### config.mk
export PLATFORM = asap7
export DESIGN_NAME = register_writeback_arbiter
export DESIGN_NICKNAME = d
export VERILOG_FILES = /design/src/rtl/register_writeback_arbiter.sv
export SDC_FILE = /design/constraint.sdc
export NUM_CORES = 1
export LEC_CHECK = 0
export ABC_AREA = 1
export BUFFER_PORTS_ARGS = -buffer_cell BUFx2_ASAP7_75t_R
export CAP_MARGIN = 20
export CORE_MARGIN = 2
export CORE_UTILIZATION = 63
export CORNER = TC
export DETAILED_ROUTE_END_ITERATION = 10
export PLACE_DENSITY = 0.95
export SKIP_CTS_REPAIR_TIMING = 1
export SYNTH_ARGS = -nofsm -noshare
export SYNTH_HDL_FRONTEND = slang
export SYNTH_SLANG_ARGS = --single-unit
### constraint.sdc
# times in ps, capacitances in fF
create_clock -name clk -period 550 [get_ports clk]
set_input_delay 82.5 -clock clk [delete_from_list [all_inputs] [get_ports clk]]
set_output_delay 82.5 -clock clk [all_outputs]
set_load 5 [all_outputs]
### src/rtl/register_writeback_arbiter.sv
// Register file write-port controller: load writeback beats ALU writeback, losing ALU
// results queue in a small FIFO, and a busy scoreboard raises decode hazard stalls.
module register_writeback_arbiter #(
    parameter int FIFO_DEPTH = 2
) (
    input  logic                          clk,
    input  logic                          rst,
    input  logic                          alu_wb_valid,
    output logic                          alu_wb_ready,
    input  logic [4:0]                    alu_wb_rd,
    input  logic [31:0]                   alu_wb_data,
    input  logic                          mem_wb_valid,
    input  logic [4:0]                    mem_wb_rd,
    input  logic [31:0]                   mem_wb_data,
    input  logic                          load_issue,
    input  logic [4:0]                    load_issue_rd,
    input  logic [4:0]                    regA_address,
    input  logic [4:0]                    regB_address,
    output logic                          hazard_stall,
    output logic                          register_write_en,
    output logic [4:0]                    rd_address,
    output logic [31:0]                   register_write_data,
    output logic [$clog2(FIFO_DEPTH):0]   fifo_count
);

    localparam int PW = (FIFO_DEPTH > 1) ? $clog2(FIFO_DEPTH) : 1;
    localparam int CW = $clog2(FIFO_DEPTH) + 1;
    localparam logic [CW-1:0] DEPTH_C = CW'(FIFO_DEPTH);

    logic [PW-1:0]         head;
    logic [PW-1:0]         tail;
    logic [4:0]            fifo_rd   [FIFO_DEPTH];
    logic [31:0]           fifo_data [FIFO_DEPTH];
    logic [FIFO_DEPTH-1:0] fifo_vld;
    logic [31:0]           busy;
    logic [31:0]           busy_next;

    logic alu_live;
    logic mem_live;
    logic fifo_empty;
    logic pop;
    logic push;
    logic alu_direct;
    logic hit_a;
    logic hit_b;

    // Handshake: an ALU result transfers on any rising edge where alu_wb_valid and
    // alu_wb_ready are both high; ready depends only on registered occupancy.
    assign alu_wb_ready = rst && (fifo_count < DEPTH_C);
    assign alu_live     = alu_wb_valid && alu_wb_ready && (alu_wb_rd != 5'd0);
    assign mem_live     = mem_wb_valid && (mem_wb_rd != 5'd0);
    assign fifo_empty   = (fifo_count == '0);
    assign pop          = !mem_live && !fifo_empty;
    assign alu_direct   = !mem_live && fifo_empty && alu_live;
    assign push         = alu_live && !alu_direct;

    always_comb begin
        busy_next = busy;
        if (mem_wb_valid) begin
            busy_next[mem_wb_rd] = 1'b0;
        end
        // A same-cycle issue to the returning register must leave it busy.
        if (load_issue && (load_issue_rd != 5'd0)) begin
            busy_next[load_issue_rd] = 1'b1;
        end
    end

    always_comb begin
        hit_a = busy[regA_address];
        hit_b = busy[regB_address];
        for (int i = 0; i < FIFO_DEPTH; i++) begin
            if (fifo_vld[i] && (fifo_rd[i] == regA_address)) begin
                hit_a = 1'b1;
            end
            if (fifo_vld[i] && (fifo_rd[i] == regB_address)) begin
                hit_b = 1'b1;
            end
        end
        hazard_stall = rst && (((regA_address != 5'd0) && hit_a) ||
                               ((regB_address != 5'd0) && hit_b));
    end

    always_ff @(posedge clk) begin
        if (!rst) begin
            register_write_en   <= 1'b0;
            rd_address          <= 5'd0;
            register_write_data <= 32'd0;
            head                <= '0;
            tail                <= '0;
            fifo_count          <= '0;
            fifo_vld            <= '0;
            busy                <= '0;
        end else begin
            if (mem_live) begin
                register_write_en   <= 1'b1;
                rd_address          <= mem_wb_rd;
                register_write_data <= mem_wb_data;
            end else if (!fifo_empty) begin
                register_write_en   <= 1'b1;
                rd_address          <= fifo_rd[head];
                register_write_data <= fifo_data[head];
            end else if (alu_live) begin
                register_write_en   <= 1'b1;
                rd_address          <= alu_wb_rd;
                register_write_data <= alu_wb_data;
            end else begin
                register_write_en   <= 1'b0;
            end

            // Push never happens when full, so head and tail differ whenever both move.
            if (pop) begin
                fifo_vld[head] <= 1'b0;
                head           <= head + 1'b1;
            end
            if (push) begin
                fifo_vld[tail] <= 1'b1;
                tail           <= tail + 1'b1;
            end
            case ({push, pop})
                2'b10:   fifo_count <= fifo_count + 1'b1;
                2'b01:   fifo_count <= fifo_count - 1'b1;
                default: fifo_count <= fifo_count;
            endcase

            busy <= busy_next;
        end
    end

    always_ff @(posedge clk) begin
        if (push) begin
            fifo_rd[tail]   <= alu_wb_rd;
            fifo_data[tail] <= alu_wb_data;
        end
    end

endmodule

Word-level counts from Yosys, hierarchy flattened
Memory sizes are Yosys's and may differ from the RTL's. A register that Yosys moved wholly into a read port is not among the register bits. Cells that the tools add are included.

Input bits: 94. RAM bits: 74. Logic and storage cells: 106. Memories: 2. Bits in registers: 76. Output and inout port bits: 42.

Order comparisons: 11. Equal/unequal tests: 7. Mux-type cells: 37. Bitwise operators: 6. Reduce and logical (&&, ||, !) cells: 31. $add $sub $neg: 4.

Memories: fifo_data (words 2, width 32, rd ports 1, clocked after Yosys merged registers in 1, wr ports 1, line 33) `logic [31:0] fifo_data [FIFO_DEPTH];`; fifo_rd (words 2, width 5, rd ports 3, clocked after Yosys merged registers in 1, wr ports 1, line 32) `logic [4:0] fifo_rd [FIFO_DEPTH];`.

Operator list (count): 32-bit 2-to-1 mux (5); 32-bit AND (1); 32-bit inverter (1); 32-bit OR (1); 5-bit nonzero test (5); 5-bit by 6-bit less-than comparator with 1-bit output (second input constant) (4); 5-bit == test (4); 1-bit logical AND (20); 1-bit 2-to-1 mux (19); 5-bit 2-to-1 mux (3); 1-bit binary-select mux with 5-bit select (2); 1-bit demux with 5-bit select (2); 5-bit by 1-bit >= comparator with 1-bit output (second input constant) (2); 2-bit 2-to-1 mux (3); 1-bit by 2-bit less-than comparator with 1-bit output (second input constant) (2); 2-bit one-hot mux with 2 select lines (1); 1-bit logical NOT (3); 3-bit inequality test (second input constant) (1); 1-bit adder (second input constant) (2); 2-bit by 1-bit adder with 2-bit output (second input constant) (1); 2-bit AND (1); 1-bit demux with 1-bit select (2); 2-bit by 1-bit == test with 1-bit output (second input constant) (1); 2-bit == test (second input constant) (1); other kinds (8) (9).

Depth between registers and ports, before layout
Gate-level depths: netlist of the first run.

Word-level depth: 10. Depth in mapped cells: 11. Mapped depth without buffers: 9.

Worst setup path before layout of the first run
Ideal clock, no wire load.

Path type: input port to output port. Start: input regB_address[0]. End: output hazard_stall. Path buffers: 2. Data required time: 467.5 ps. Stages: 10. Path slack: 182.2 ps. Arrival time: 285.3 ps. Path through: BUFx2 INVx1 BUFx2 AND2x2 OR3x1 AOI21x1 NOR2x1 AOI21x1 OAI21x1 AOI21x1.

Word-level cells in the longest chain between the ends: 7. Elaborated cells on any way between the ends: 12. Those cells by class: 2 x eq/ne; 4 x mux; 6 x reduce/logical.

Ends and longest elaborated chain: start, declared (line 18) `input logic [4:0] regB_address,`; 1-bit binary-select mux with 5-bit select or 5-bit == test (tied branches) (line 70, 75); 1-bit 2-to-1 mux (implied by the code) or 1-bit logical AND (tied branches) (line 70, 75); 1-bit 2-to-1 mux (2 in series) (line 75) `if (fifo_vld[i] && (fifo_rd[i] == regB_address)) begin`; 1-bit logical AND * (line 80) `((regB_address != 5'd0) && hit_b));`; 1-bit logical OR * (line 79) `hazard_stall = rst && (((regA_address != 5'd0) && hit_a) ||`; 1-bit logical AND * (line 79); end, declared (line 19) `output logic hazard_stall,`.

Every way passes the cells marked *; elsewhere a longest branch is shown, timed or not. The select of a mux whose other input is x is not followed.

Worst setup path after layout of the first run
Same ends and word-level chain as after synthesis.

==> results of run 1 <==
## per-stage QoR
stage	hold slack, ps	utilization [%]	instances	power, mW	area [µm²]
final	20.13	72.41	1194	1.113	135.1
after global routing	16.16	72.41	1194	1.140	135.1
after CTS	18.85	72.41	1194	1.114	135.1
after detailed placement	65.88	69.43	1164	0.8078	129.6
after global placement	66.04	69.43	1164	0.8025	129.6
after floorplan	64.29	-	986	0.7634	122.1
## sequential cells by signal (all words and copies together) (netlist names), named ones only
| signal | cells |
|---|---|
| head | 1 |
| register_write_data | 32 |
| fifo_data | 64 |
| fifo_count | 2 |
| rd_address | 5 |
| fifo_rd | 10 |
| busy | 32 |
| tail | 1 |
| fifo_vld | 2 |
| register_write_en | 1 |
## placed cells by master (no fill, tap or decap), types with 2 or more instances in the layout
cell type  netlist  routed
INVx5            0       2
INVx3            0       3
XNOR2x2         15      15
AND4x1           6       6
INVx1           82      81
OAI22x1          2       2
OR2x2            3       3
AND3x1          22      22
OA21x2          77      77
BUFx4f           0       3
BUFx10           0      16
INVx2            1       2
NAND2x1         51      51
OR3x1           16      16
OAI21x1         45      45
AO22x1          33      33
BUFx3           15      10
AND2x2          58      58
AOI211x1         2       2
NOR2x1         115     115
DFFHQNx1       151     151
BUFx2           45     136
AO21x2          18      18
XOR2x2           5       5
AO21x1         144     144
AOI21x1         64      64
NOR2x2           2       2
BUFx24           0       2
## layout make-up
type                       instances  area share (%)
timing repair buffer             146           8.038
tap                              100           2.158
clock buffer                      23           3.453
clock inverter                     7          0.6582
inverter                          83           2.708
multi-input combinational        684           50.40
sequential                       151           32.59
## routing by layer
| layer | vias up | share of wire [%] | track usage, % |
|---|---|---|---|
| M7 | - | 0 | 0 |
| M3 | 696 | 46 | 18.48 |
| M5 | 0 | 4.6 | 3.250 |
| M1 | 3492 | - | - |
| M2 | 4709 | 37 | 22.95 |
| M6 | 0 | 0 | 0 |
| M4 | 128 | 12 | 3.232 |
## where the power goes
| part | total [mW] | internal, mW | switching [mW] |
|---|---|---|---|
| sequential | 0.486 | 0.434 | 0.0515 |
| clock | 0.312 | 0.182 | 0.130 |
| combinational | 0.315 | 0.172 | 0.143 |
| total | 1.11 | 0.788 | 0.324 |
## kinds of logic (layout without fill, tap and decap cells)
kind of cell | after synthesis | in the layout | share of synthesized area [%]
compound gates | 387 | 387 | 32.95
buf+inv | 151 | 259 | 8.178
flops | 151 | 151 | 36.06
xor+xnor | 20 | 20 | 2.627
simple gates | 277 | 277 | 20.19
## final timing paths
kind	start	to	slack, ps	depth (start not counted)
setup / recovery	regB_address[0]	hazard_stall	96	10
hold / removal	alu_wb_data[28]	fifo_data[0][28]	20	2
setup reg to reg	fifo_count[1]	fifo_data[0][4]	198	7
hold reg to reg	fifo_count[0]	fifo_count[1]	64	2
==> run_results.csv, run 1 <==
group,metric,value,unit
timing,fin_crit,454.2,ps
synthesis,syn_area_per_cell,0.1239,µm²
timing,drv_slew,0,
global_routing,grt_use_total,9.814,%
pwr,leakage,109.5,nW
die,die_y,17.92,µm
clock_tree,cts_inserted_buffers,17,
timing,post-route-period-util,82.59,%
cells_and_area,ff_latch_area,44.03,µm²
routing,dr.pass1.iters,4,
run,max_cap_viol_count,0,
synthesis,synth_area_leaders,"DFFHQNx1 (36%), AO21x1 (10%), NOR2x1 (8.2%)",
die,start_util,65.44,%
setup_path,critPathTopFamily,"buffers and inverters",
die,rows,50,
cells_and_area,num_antenna_cells,0,
clock_tree,clk_pin_slew,17,ps
clock_tree,cts_buffer_depth,2,
setup_path,path_common_cell,"AOI21x1",
clock_tree,cts_tree,"done",
cells_and_area,layout.nets,1177,
setup_path,path_cells,"BUFx2, INVx1, AND2x2, OR3x1, AOI21x1, NOR2x1, AOI21x1, OAI21x1, AOI21x1, BUFx2",
timing,hold_viol,0,
timing,clock.fmax,2201,MHz
synthesis,synth_top_area_share,36.06,%
timing,setup_tns,0,ps
synthesis,synth_top_area_cell,"DFFHQNx1",
placed_design,pre_cts_ws,100.7,ps
cells_and_area,drive_gt1_share,32.82,%
cells_and_area,area_delta_synth_final,10.65,%
routing,wl_m3,1.214,mm
timing,clock_skew,5.952,ps
synthesis,yosysMostFrequentCell,"DFFHQNx1",
routing,via_count,9025,
placed_design,gp_congestion,0.5722,
timing,maxSlewHeadroom,40.75,%
setup_path,startpoint_type,"input port",
timing,setup_violations,0,
placed_design,hpwlAfterDp,1.912,mm
routing,viasPerCell,7.559,
setup_path,worst-endpoint-required,468,ps
synthesis,synth_cell_types,31,
setup_path,slowest_delay,66,ps
clock_tree,cts-htree-levels,4,
cells_and_area,multiInputGateArea,68.10,µm²
clock_tree,clock_latency,85,ps
synthesis,async_reset_ff_share,0,%
setup_path,worst-path-buf-inv,3,
synthesis,yosys-top-cells-count,"DFFHQNx1 (151), AO21x1 (144), NOR2x1 (115), INVx1 (82), OA21x2 (77)",
routing,ant_nets,0,
setup_path,path_class,"input port to output pin",
setup_path,cpMaxStageDelayCell,"INVx1",
clock_tree,cts_sinks,151,
routing,drc_errors,0,
routing,drt_iter0_markers,239,
synthesis,syn-num-nets,1080,
setup_path,cp-end-kind,"output pin",
synthesis,syn_area,122.1,µm²
routing,routed_wl,2.659,mm
setup_path,critPathArrivalTime,372,ps
die,io_pins,136,
timing,worst_slew_pin_slew,189.6,ps
die,core,186.6,µm²
pwr,powerDensity,8234,mW/mm²
global_routing,grt_pass1_wl,4.111,mm
pwr,vdd_drop_max,3042,µV
clock_tree,cts_root_buffer,"BUFx4",
global_routing,grt_start_max_net_pins,76,
hold_path,min_path_type,"input port to flip-flop",
cells_and_area,filler_cell_count,878,
synthesis,syn_inst,986,
synthesis,ys_ff_latch,151,
routing,wl_per_cell,2.227,µm
timing,rsz0062_at_grt,"no",
synthesis,ys_warn_count,1,
synthesis,synth_flop_cell,"DFFHQNx1",
placed_design,place.port_buffers,135,
routing,route.m4.wl,331,µm
global_routing,gr-total-overflow,0,
timing,fin_ws,95.75,ps
outcome,status,"finished, final reports clean",
routing,wl_m2,989,µm
die,dieArea,321.2,µm²
synthesis,yosysSeqAreaShare,36.06,%
die,dieWidth,17.92,µm
setup_path,cp_max_fo,25,
global_routing,grt_pass1_vias,8101,
(Power assumes the default switching activity.)
==> inputs of run 2 (changes only) <==
Settings changed: ABC_AREA 1 to 0, CORE_UTILIZATION 63 to 58, PLACE_DENSITY 0.95 to 0.91.
Clock period 550 ps to 460 ps, I/O delays scaled along.
==> run 2 against run 1 <==
  * Clock power increased by 24%
  * Area after synthesis down 2.0%
  * Synthesized cell count shrank 2.7%
  * Critical path depth is 3 lower
  * Critical path type is now flip-flop to output pin
  * Clock-buffer cell count grew 2
  * First-iteration DRC count grew 9.2%
  * Via count decreased by 1.1%
  * Sequential cell count unchanged
  * Global-route usage decreased by 0.70 points
  * Combinational power rose by 9.5%
  * Worst setup slack worse by 74 ps
==> run_results.csv, run 2 <==
group,metric,value,unit
outcome,status,"finished, final reports clean",
timing,hold_viol,0,
cells_and_area,top_regs,"fifo_data (64), busy (32), register_write_data (32)",
routing,drc_errors,0,
synthesis,ys_warn_count,1,
timing,rsz0062_at_grt,"no",
global_routing,grt_use_total,9.112,%
clock_tree,cts_buffer_depth,2,
pwr,clkPwrFrac,29.7,%
die,dieWidth,18.36,µm
synthesis,synth_top_area_share,36.80,%
timing,setup_violations,0,
synthesis,yosysMostFrequentCell,"DFFHQNx1",
setup_path,path_class,"flip-flop to output pin",
synthesis,synth_top_area_cell,"DFFHQNx1",
routing,ant_nets,0,
pwr,intPower,0.9370,mW
synthesis,syn-num-nets,1053,
clock_tree,clock_latency,84,ps
routing,wl_per_cell,2.216,µm
synthesis,synth_area_leaders,"DFFHQNx1 (37%), AO21x1 (7.2%), NOR2x1 (7.0%)",
routing,routed_wl,2.599,mm
timing,post-route-period-util,95.32,%
setup_path,cp-end-kind,"output pin",
pwr,pwr-share-comb,26.4,%
die,core,200.9,µm²
routing,viasPerCell,7.606,
clock_tree,cts_root_buffer,"BUFx4",
routing,via_count,8922,
pwr,p_sw,0.3671,mW
timing,clock_skew,4.978,ps
global_routing,grt_pass1_wl,4.052,mm
setup_path,worst-endpoint-required,391,ps
die,die_y,18.36,µm
pwr,power_frac_seq,43.9,%
placed_design,dp_cells,1142,
synthesis,syn_area_per_cell,0.1248,µm²
placed_design,place.port_buffers,135,
routing,dr.pass1.iters,4,
setup_path,path_cells,"XOR2x2, AND4x1, AO32x1, AO21x1, OR4x1, AO33x2, BUFx2",
pwr,leakage,110.3,nW
cells_and_area,utilization,65.88,%
pwr,p_sw_share,28.15,%
pwr,finalPower,1.304,mW
clock_tree,clk_pin_slew,17,ps
clock_tree,cts-htree-levels,4,
setup_path,cp_max_fo,5,
cells_and_area,ff_latch_area,44.05,µm²
cells_and_area,num_antenna_cells,0,
setup_path,critPathTopFamily,"compound AO/OA/AOI/OAI gates",
clock_tree,cts_tree,"done",
synthesis,synth_flop_cell,"DFFHQNx1",
placed_design,gp_congestion,0.6011,
die,io_pins,136,
synthesis,yosys-top-cells-count,"DFFHQNx1 (151), INVx1 (124), AO21x1 (98), NOR2x1 (96), OA21x2 (71)",
cells_and_area,most-common-layout-cells,"DFFHQNx1 (150), BUFx2 (138), INVx1 (124)",
cells_and_area,multiInputGateArea,62.81,µm²
setup_path,critPathArrivalTime,369,ps
run,max_cap_viol_count,0,
clock_tree,cts_inserted_buffers,17,
synthesis,ys_ff_latch,151,
timing,setup_tns,0,ps
routing,drt_iter0_markers,261,
global_routing,gr-total-overflow,0,
cells_and_area,fin_cells,1173,
timing,drv_slew,0,
die,rows,52,
timing,worst_slew_pin_slew,183.6,ps
setup_path,worst-path-buf-inv,1,
placed_design,hpwlAfterDp,1.909,mm
cells_and_area,layout.nets,1151,
cells_and_area,drive_gt1_share,38.54,%
die,start_util,59.56,%
cells_and_area,area_delta_synth_final,10.61,%
pwr,powerDensity,9854,mW/mm²
global_routing,grt_pass1_vias,8005,
synthesis,syn_inst,959,
clock_tree,cts_sinks,151,
cells_and_area,largest_register,"fifo_data",
synthesis,synth_cell_types,36,
cells_and_area,final_common_cell,"DFFHQNx1",
cells_and_area,largest_register_ffs,64,
timing,maxSlewHeadroom,42.62,%
global_routing,grt_start_max_net_pins,76,
synthesis,yosysSeqAreaShare,36.80,%
setup_path,slowest_delay,72,ps
setup_path,cpMaxStageDelayCell,"DFFHQNx1",
pwr,vdd_drop_max,3867,µV
synthesis,async_reset_ff_share,0,%
die,dieArea,337.2,µm²
hold_path,min_path_type,"input port to flip-flop",
timing,clock.fmax,2281,MHz
synthesis,syn_area,119.7,µm²
timing,fin_crit,438.5,ps
cells_and_area,filler_cell_count,986,
setup_path,startpoint_type,"flip-flop",
run 2: kinds of logic (layout without fill, tap and decap cells):
| family | count (synthesis) | in the layout | share of synthesized area (%) |
|---|---|---|---|
| buffers and inverters | 197 | 307 | 10.71 |
| and+or+nand+nor | 279 | 279 | 21.06 |
| xor gates and xnor gates | 15 | 15 | 2.010 |
| DFF | 151 | 151 | 36.80 |
| AOI/OAI and AO/OA | 317 | 317 | 29.43 |
run 2: through the flow:
step	instance area (µm²)	hold WS, ps	setup WS (ps)
floorplan	119.7	52.48	110.2
global placement	126.8	55.22	55.24
detailed placement	126.8	54.34	53.03
CTS	132.4	6.518	21.17
global route	132.4	3.113	11.24
finish	132.4	8.261	21.53
run 2: final cells by class:
class                           instances  area share, %
Sequential cell                       151          33.28
Timing Repair Buffer                  152          8.647
Clock buffer                           25          3.767
Tap cell                              104          2.291
Multi-Input combinational cell        611          47.46
Inverter                              124          4.098
Clock inverter                          6         0.4627
run 2: worst register-to-register path, stage by stage, from the launching register on:
cell      delay (ps)
DFFHQNx1          75
AND2x4            28
AND3x4            51
AND3x4           106
NOR2x1            52
AO21x1            28
run 2: worst paths after layout:
path | from | endpoint | slack (ps) | cells after the start
setup reg to reg | fifo_count[1] | fifo_data[1][2] | 112 | 5
hold reg to reg | busy[0] | busy[0] | 56 | 1
setup / recovery | fifo_rd[0][0] | hazard_stall | 22 | 7
hold / removal | alu_wb_data[11] | fifo_data[0][11] | 8 | 2
run 2: power groups by stage:
stage / combinational [mW] / sequential [mW] / clock [mW]
after detailed placement: 0.342 / 0.585 / 0
after floorplan: 0.301 / 0.577 / 0
after global routing: 0.360 / 0.577 / 0.401
after CTS: 0.344 / 0.573 / 0.388
after global placement: 0.337 / 0.584 / 0
final: 0.345 / 0.573 / 0.387
run 2: per-layer routing:
layer	part of all wire, %	wire length, µm	GRT usage [%]
M5	6.2	160	3.936
M3	47	1233	17.89
M6	0	0	0
M4	11	291	3.016
M7	0	0	0
M2	35	912	19.73
==> inputs of run 3 (changes only) <==
--- a/config.mk
+++ b/config.mk
@@ -7,10 +7,10 @@
 export LEC_CHECK = 0
 export ABC_AREA = 0
-export BUFFER_PORTS_ARGS = -buffer_cell BUFx2_ASAP7_75t_R
 export CAP_MARGIN = 20
 export CORE_MARGIN = 2
-export CORE_UTILIZATION = 58
+export CORE_UTILIZATION = 64
 export CORNER = TC
 export DETAILED_ROUTE_END_ITERATION = 10
+export DONT_BUFFER_PORTS = 1
 export PLACE_DENSITY = 0.91
 export SKIP_CTS_REPAIR_TIMING = 1
==> constraint.sdc (replaced) <==
# times in ps, capacitances in fF
create_clock -name clk -period 460 [get_ports clk]
set_input_delay 46 -clock clk [delete_from_list [all_inputs] [get_ports clk]]
set_output_delay 46 -clock clk [all_outputs]
set_load 5 [all_outputs]
==> run 3 against run 2 <==
  * Clock skew up 1.1 ps
  * Critical path depth down 1
  * Critical endpoint unchanged
  * Utilization up 6.6 points
  * Hold slack worse by 5.3 ps
  * First-iteration DRC count down 11%
  * Clock power up 2%
  * Cell count about the same
==> run_results.csv, run 3 (same netlist as run 2, synthesis figures left out) <==
group,metric,value,unit
outcome,status,"finished, final reports clean",
routing,drc_errors,0,
timing,clock_skew,6.039,ps
timing,post-route-period-util,86.02,%
pwr,pwr-share-comb,26.8,%
timing,rsz0062_at_grt,"no",
pwr,powerDensity,9940,mW/mm²
global_routing,grt_start_max_net_pins,56,
placed_design,place_area,116.5,µm²
hold_path,hold_depth,4,
routing,drt_iter0_markers,231,
timing,setup_violations,0,
setup_path,cp-end-kind,"output pin",
die,start_util,65.13,%
setup_path,ff2ff_path_depth,8,
routing,viasPerCell,7.793,
hold_path,whs_endpoint,"busy[14]",
routing,wl_per_cell,2.333,µm
cells_and_area,largest_register,"fifo_data",
pwr,leakage,110.6,nW
routing,dr.pass1.iters,4,
timing,worst_slew_pin_slew,164.0,ps
clock_tree,cts_sinks,151,
pwr,p_sw,0.3851,mW
clock_tree,clock_latency,85,ps
global_routing,grt_pass1_wl,3.823,mm
setup_path,worst-endpoint-required,414,ps
cells_and_area,most-common-layout-cells,"DFFHQNx1 (150), BUFx2 (143), INVx1 (124)",
placed_design,gp_congestion,0.5885,
timing,hold_ws,2.945,ps
timing,setup_tns,0,ps
hold_path,min_path_type,"input port to flip-flop",
cells_and_area,layout.nets,1155,
global_routing,grt_pass1_vias,7497,
clock_tree,clk_pin_slew,17,ps
pwr,clkPwrFrac,29.8,%
timing,clock.fmax,2527,MHz
global_routing,gr-total-overflow,0,
setup_path,r2r_end,"fifo_data[0][9]",
timing,hold_viol,0,
routing,routed_wl,2.739,mm
die,die_y,17.67,µm
global_routing,grt_use_total,9.282,%
run,max_cap_viol_count,0,
setup_path,r2r_start,"fifo_count[1]",
cells_and_area,drive_gt1_share,38.83,%
timing,maxSlewHeadroom,48.74,%
timing,fin_ws,64.32,ps
routing,via_count,9149,
setup_path,path_class,"flip-flop to output pin",
pwr,vdd_drop_max,3473,µV
clock_tree,cts-htree-levels,4,
die,dieWidth,17.67,µm
setup_path,startpoint_type,"flip-flop",
pwr,p_sw_share,29.07,%
die,core,183.7,µm²
pwr,intPower,0.9392,mW
die,io_pins,136,
cells_and_area,filler_cell_count,831,
setup_path,r2r_setup_slack,92,ps
placed_design,place.port_buffers,0,
timing,fin_crit,395.7,ps
setup_path,cp_max_fo,5,
clock_tree,cts_tree,"done",
die,rows,50,
cells_and_area,largest_register_ffs,64,
placed_design,pre_cts_ws,121.7,ps
hold_path,hp-start,"load_issue_rd[3]",
clock_tree,cts_buffer_depth,2,
cells_and_area,num_antenna_cells,0,
placed_design,hpwlAfterDp,1.820,mm
die,dieArea,312.3,µm²
cells_and_area,top_regs,"fifo_data (64), busy (32), register_write_data (32)",
cells_and_area,fin_area,133.2,µm²
pwr,power_frac_seq,43.3,%
cells_and_area,final_common_cell,"DFFHQNx1",
clock_tree,cts_root_buffer,"BUFx4",
clock_tree,cts_inserted_buffers,17,
setup_path,critPathArrivalTime,350,ps
timing,drv_slew,0,
routing,ant_nets,0,
cells_and_area,area_delta_synth_final,11.34,%
run 3: worst max-delay path: stages, from the launching register on:
cell,delay (ps)
DFFHQNx1,71
XOR2x2,38
AND4x1,18
AO32x1,29
AO21x1,22
OR4x1,32
AO33x2,54
run 3: area by class of cell:
| cell class | instances | area (µm²) | share of cell area [%] |
|---|---|---|---|
| multi-input cells | 611 | 62.81 | 47.14 |
| well taps | 100 | 2.916 | 2.189 |
| flip-flops and latches | 151 | 44.05 | 33.06 |
| inverters | 124 | 5.424 | 4.071 |
| repair buffers | 156 | 11.69 | 8.777 |
| clock buffers | 21 | 4.520 | 3.392 |
| clock inverters | 11 | 1.823 | 1.368 |
run 3: worst max-delay path by stage:
stage               depth (start not counted)             to             from
floorplan                                   7   hazard_stall  regA_address[2]
global placement                            6  rd_address[3]     mem_wb_rd[2]
detailed placement                          6  rd_address[3]     mem_wb_rd[2]
CTS                                         6   hazard_stall    fifo_rd[0][0]
global route                                6   hazard_stall    fifo_rd[0][0]
finish                                      6   hazard_stall    fifo_rd[0][0]
run 3: metrics by stage:
stage	cells	util [%]	power, mW
4_1_cts	1032	66.89	1.272
6_report	1174	72.52	1.324
3_5_place_dp	1000	63.44	0.8875
3_3_place_gp	1000	63.44	0.8820
5_1_grt	1174	72.52	1.354
2_1_floorplan	959	-	0.8778
run 3: routing by layer:
layer	global-route usage (%)	wire length [µm]	up-vias
M7	0	0	-
M6	0	0	0
M5	4.008	135	2
M4	4.275	353	115
M3	17.50	1321	708
M2	19.81	927	4813
M1	-	-	3511
run 3: power by group through the flow:
| stage | registers [mW] | clock network [mW] | logic, mW |
|---|---|---|---|
| after global placement | 0.585 | 0 | 0.297 |
| after global routing | 0.577 | 0.408 | 0.370 |
| final | 0.574 | 0.395 | 0.356 |
| after floorplan | 0.577 | 0 | 0.301 |
| after detailed placement | 0.585 | 0 | 0.303 |
| after CTS | 0.573 | 0.396 | 0.304 |
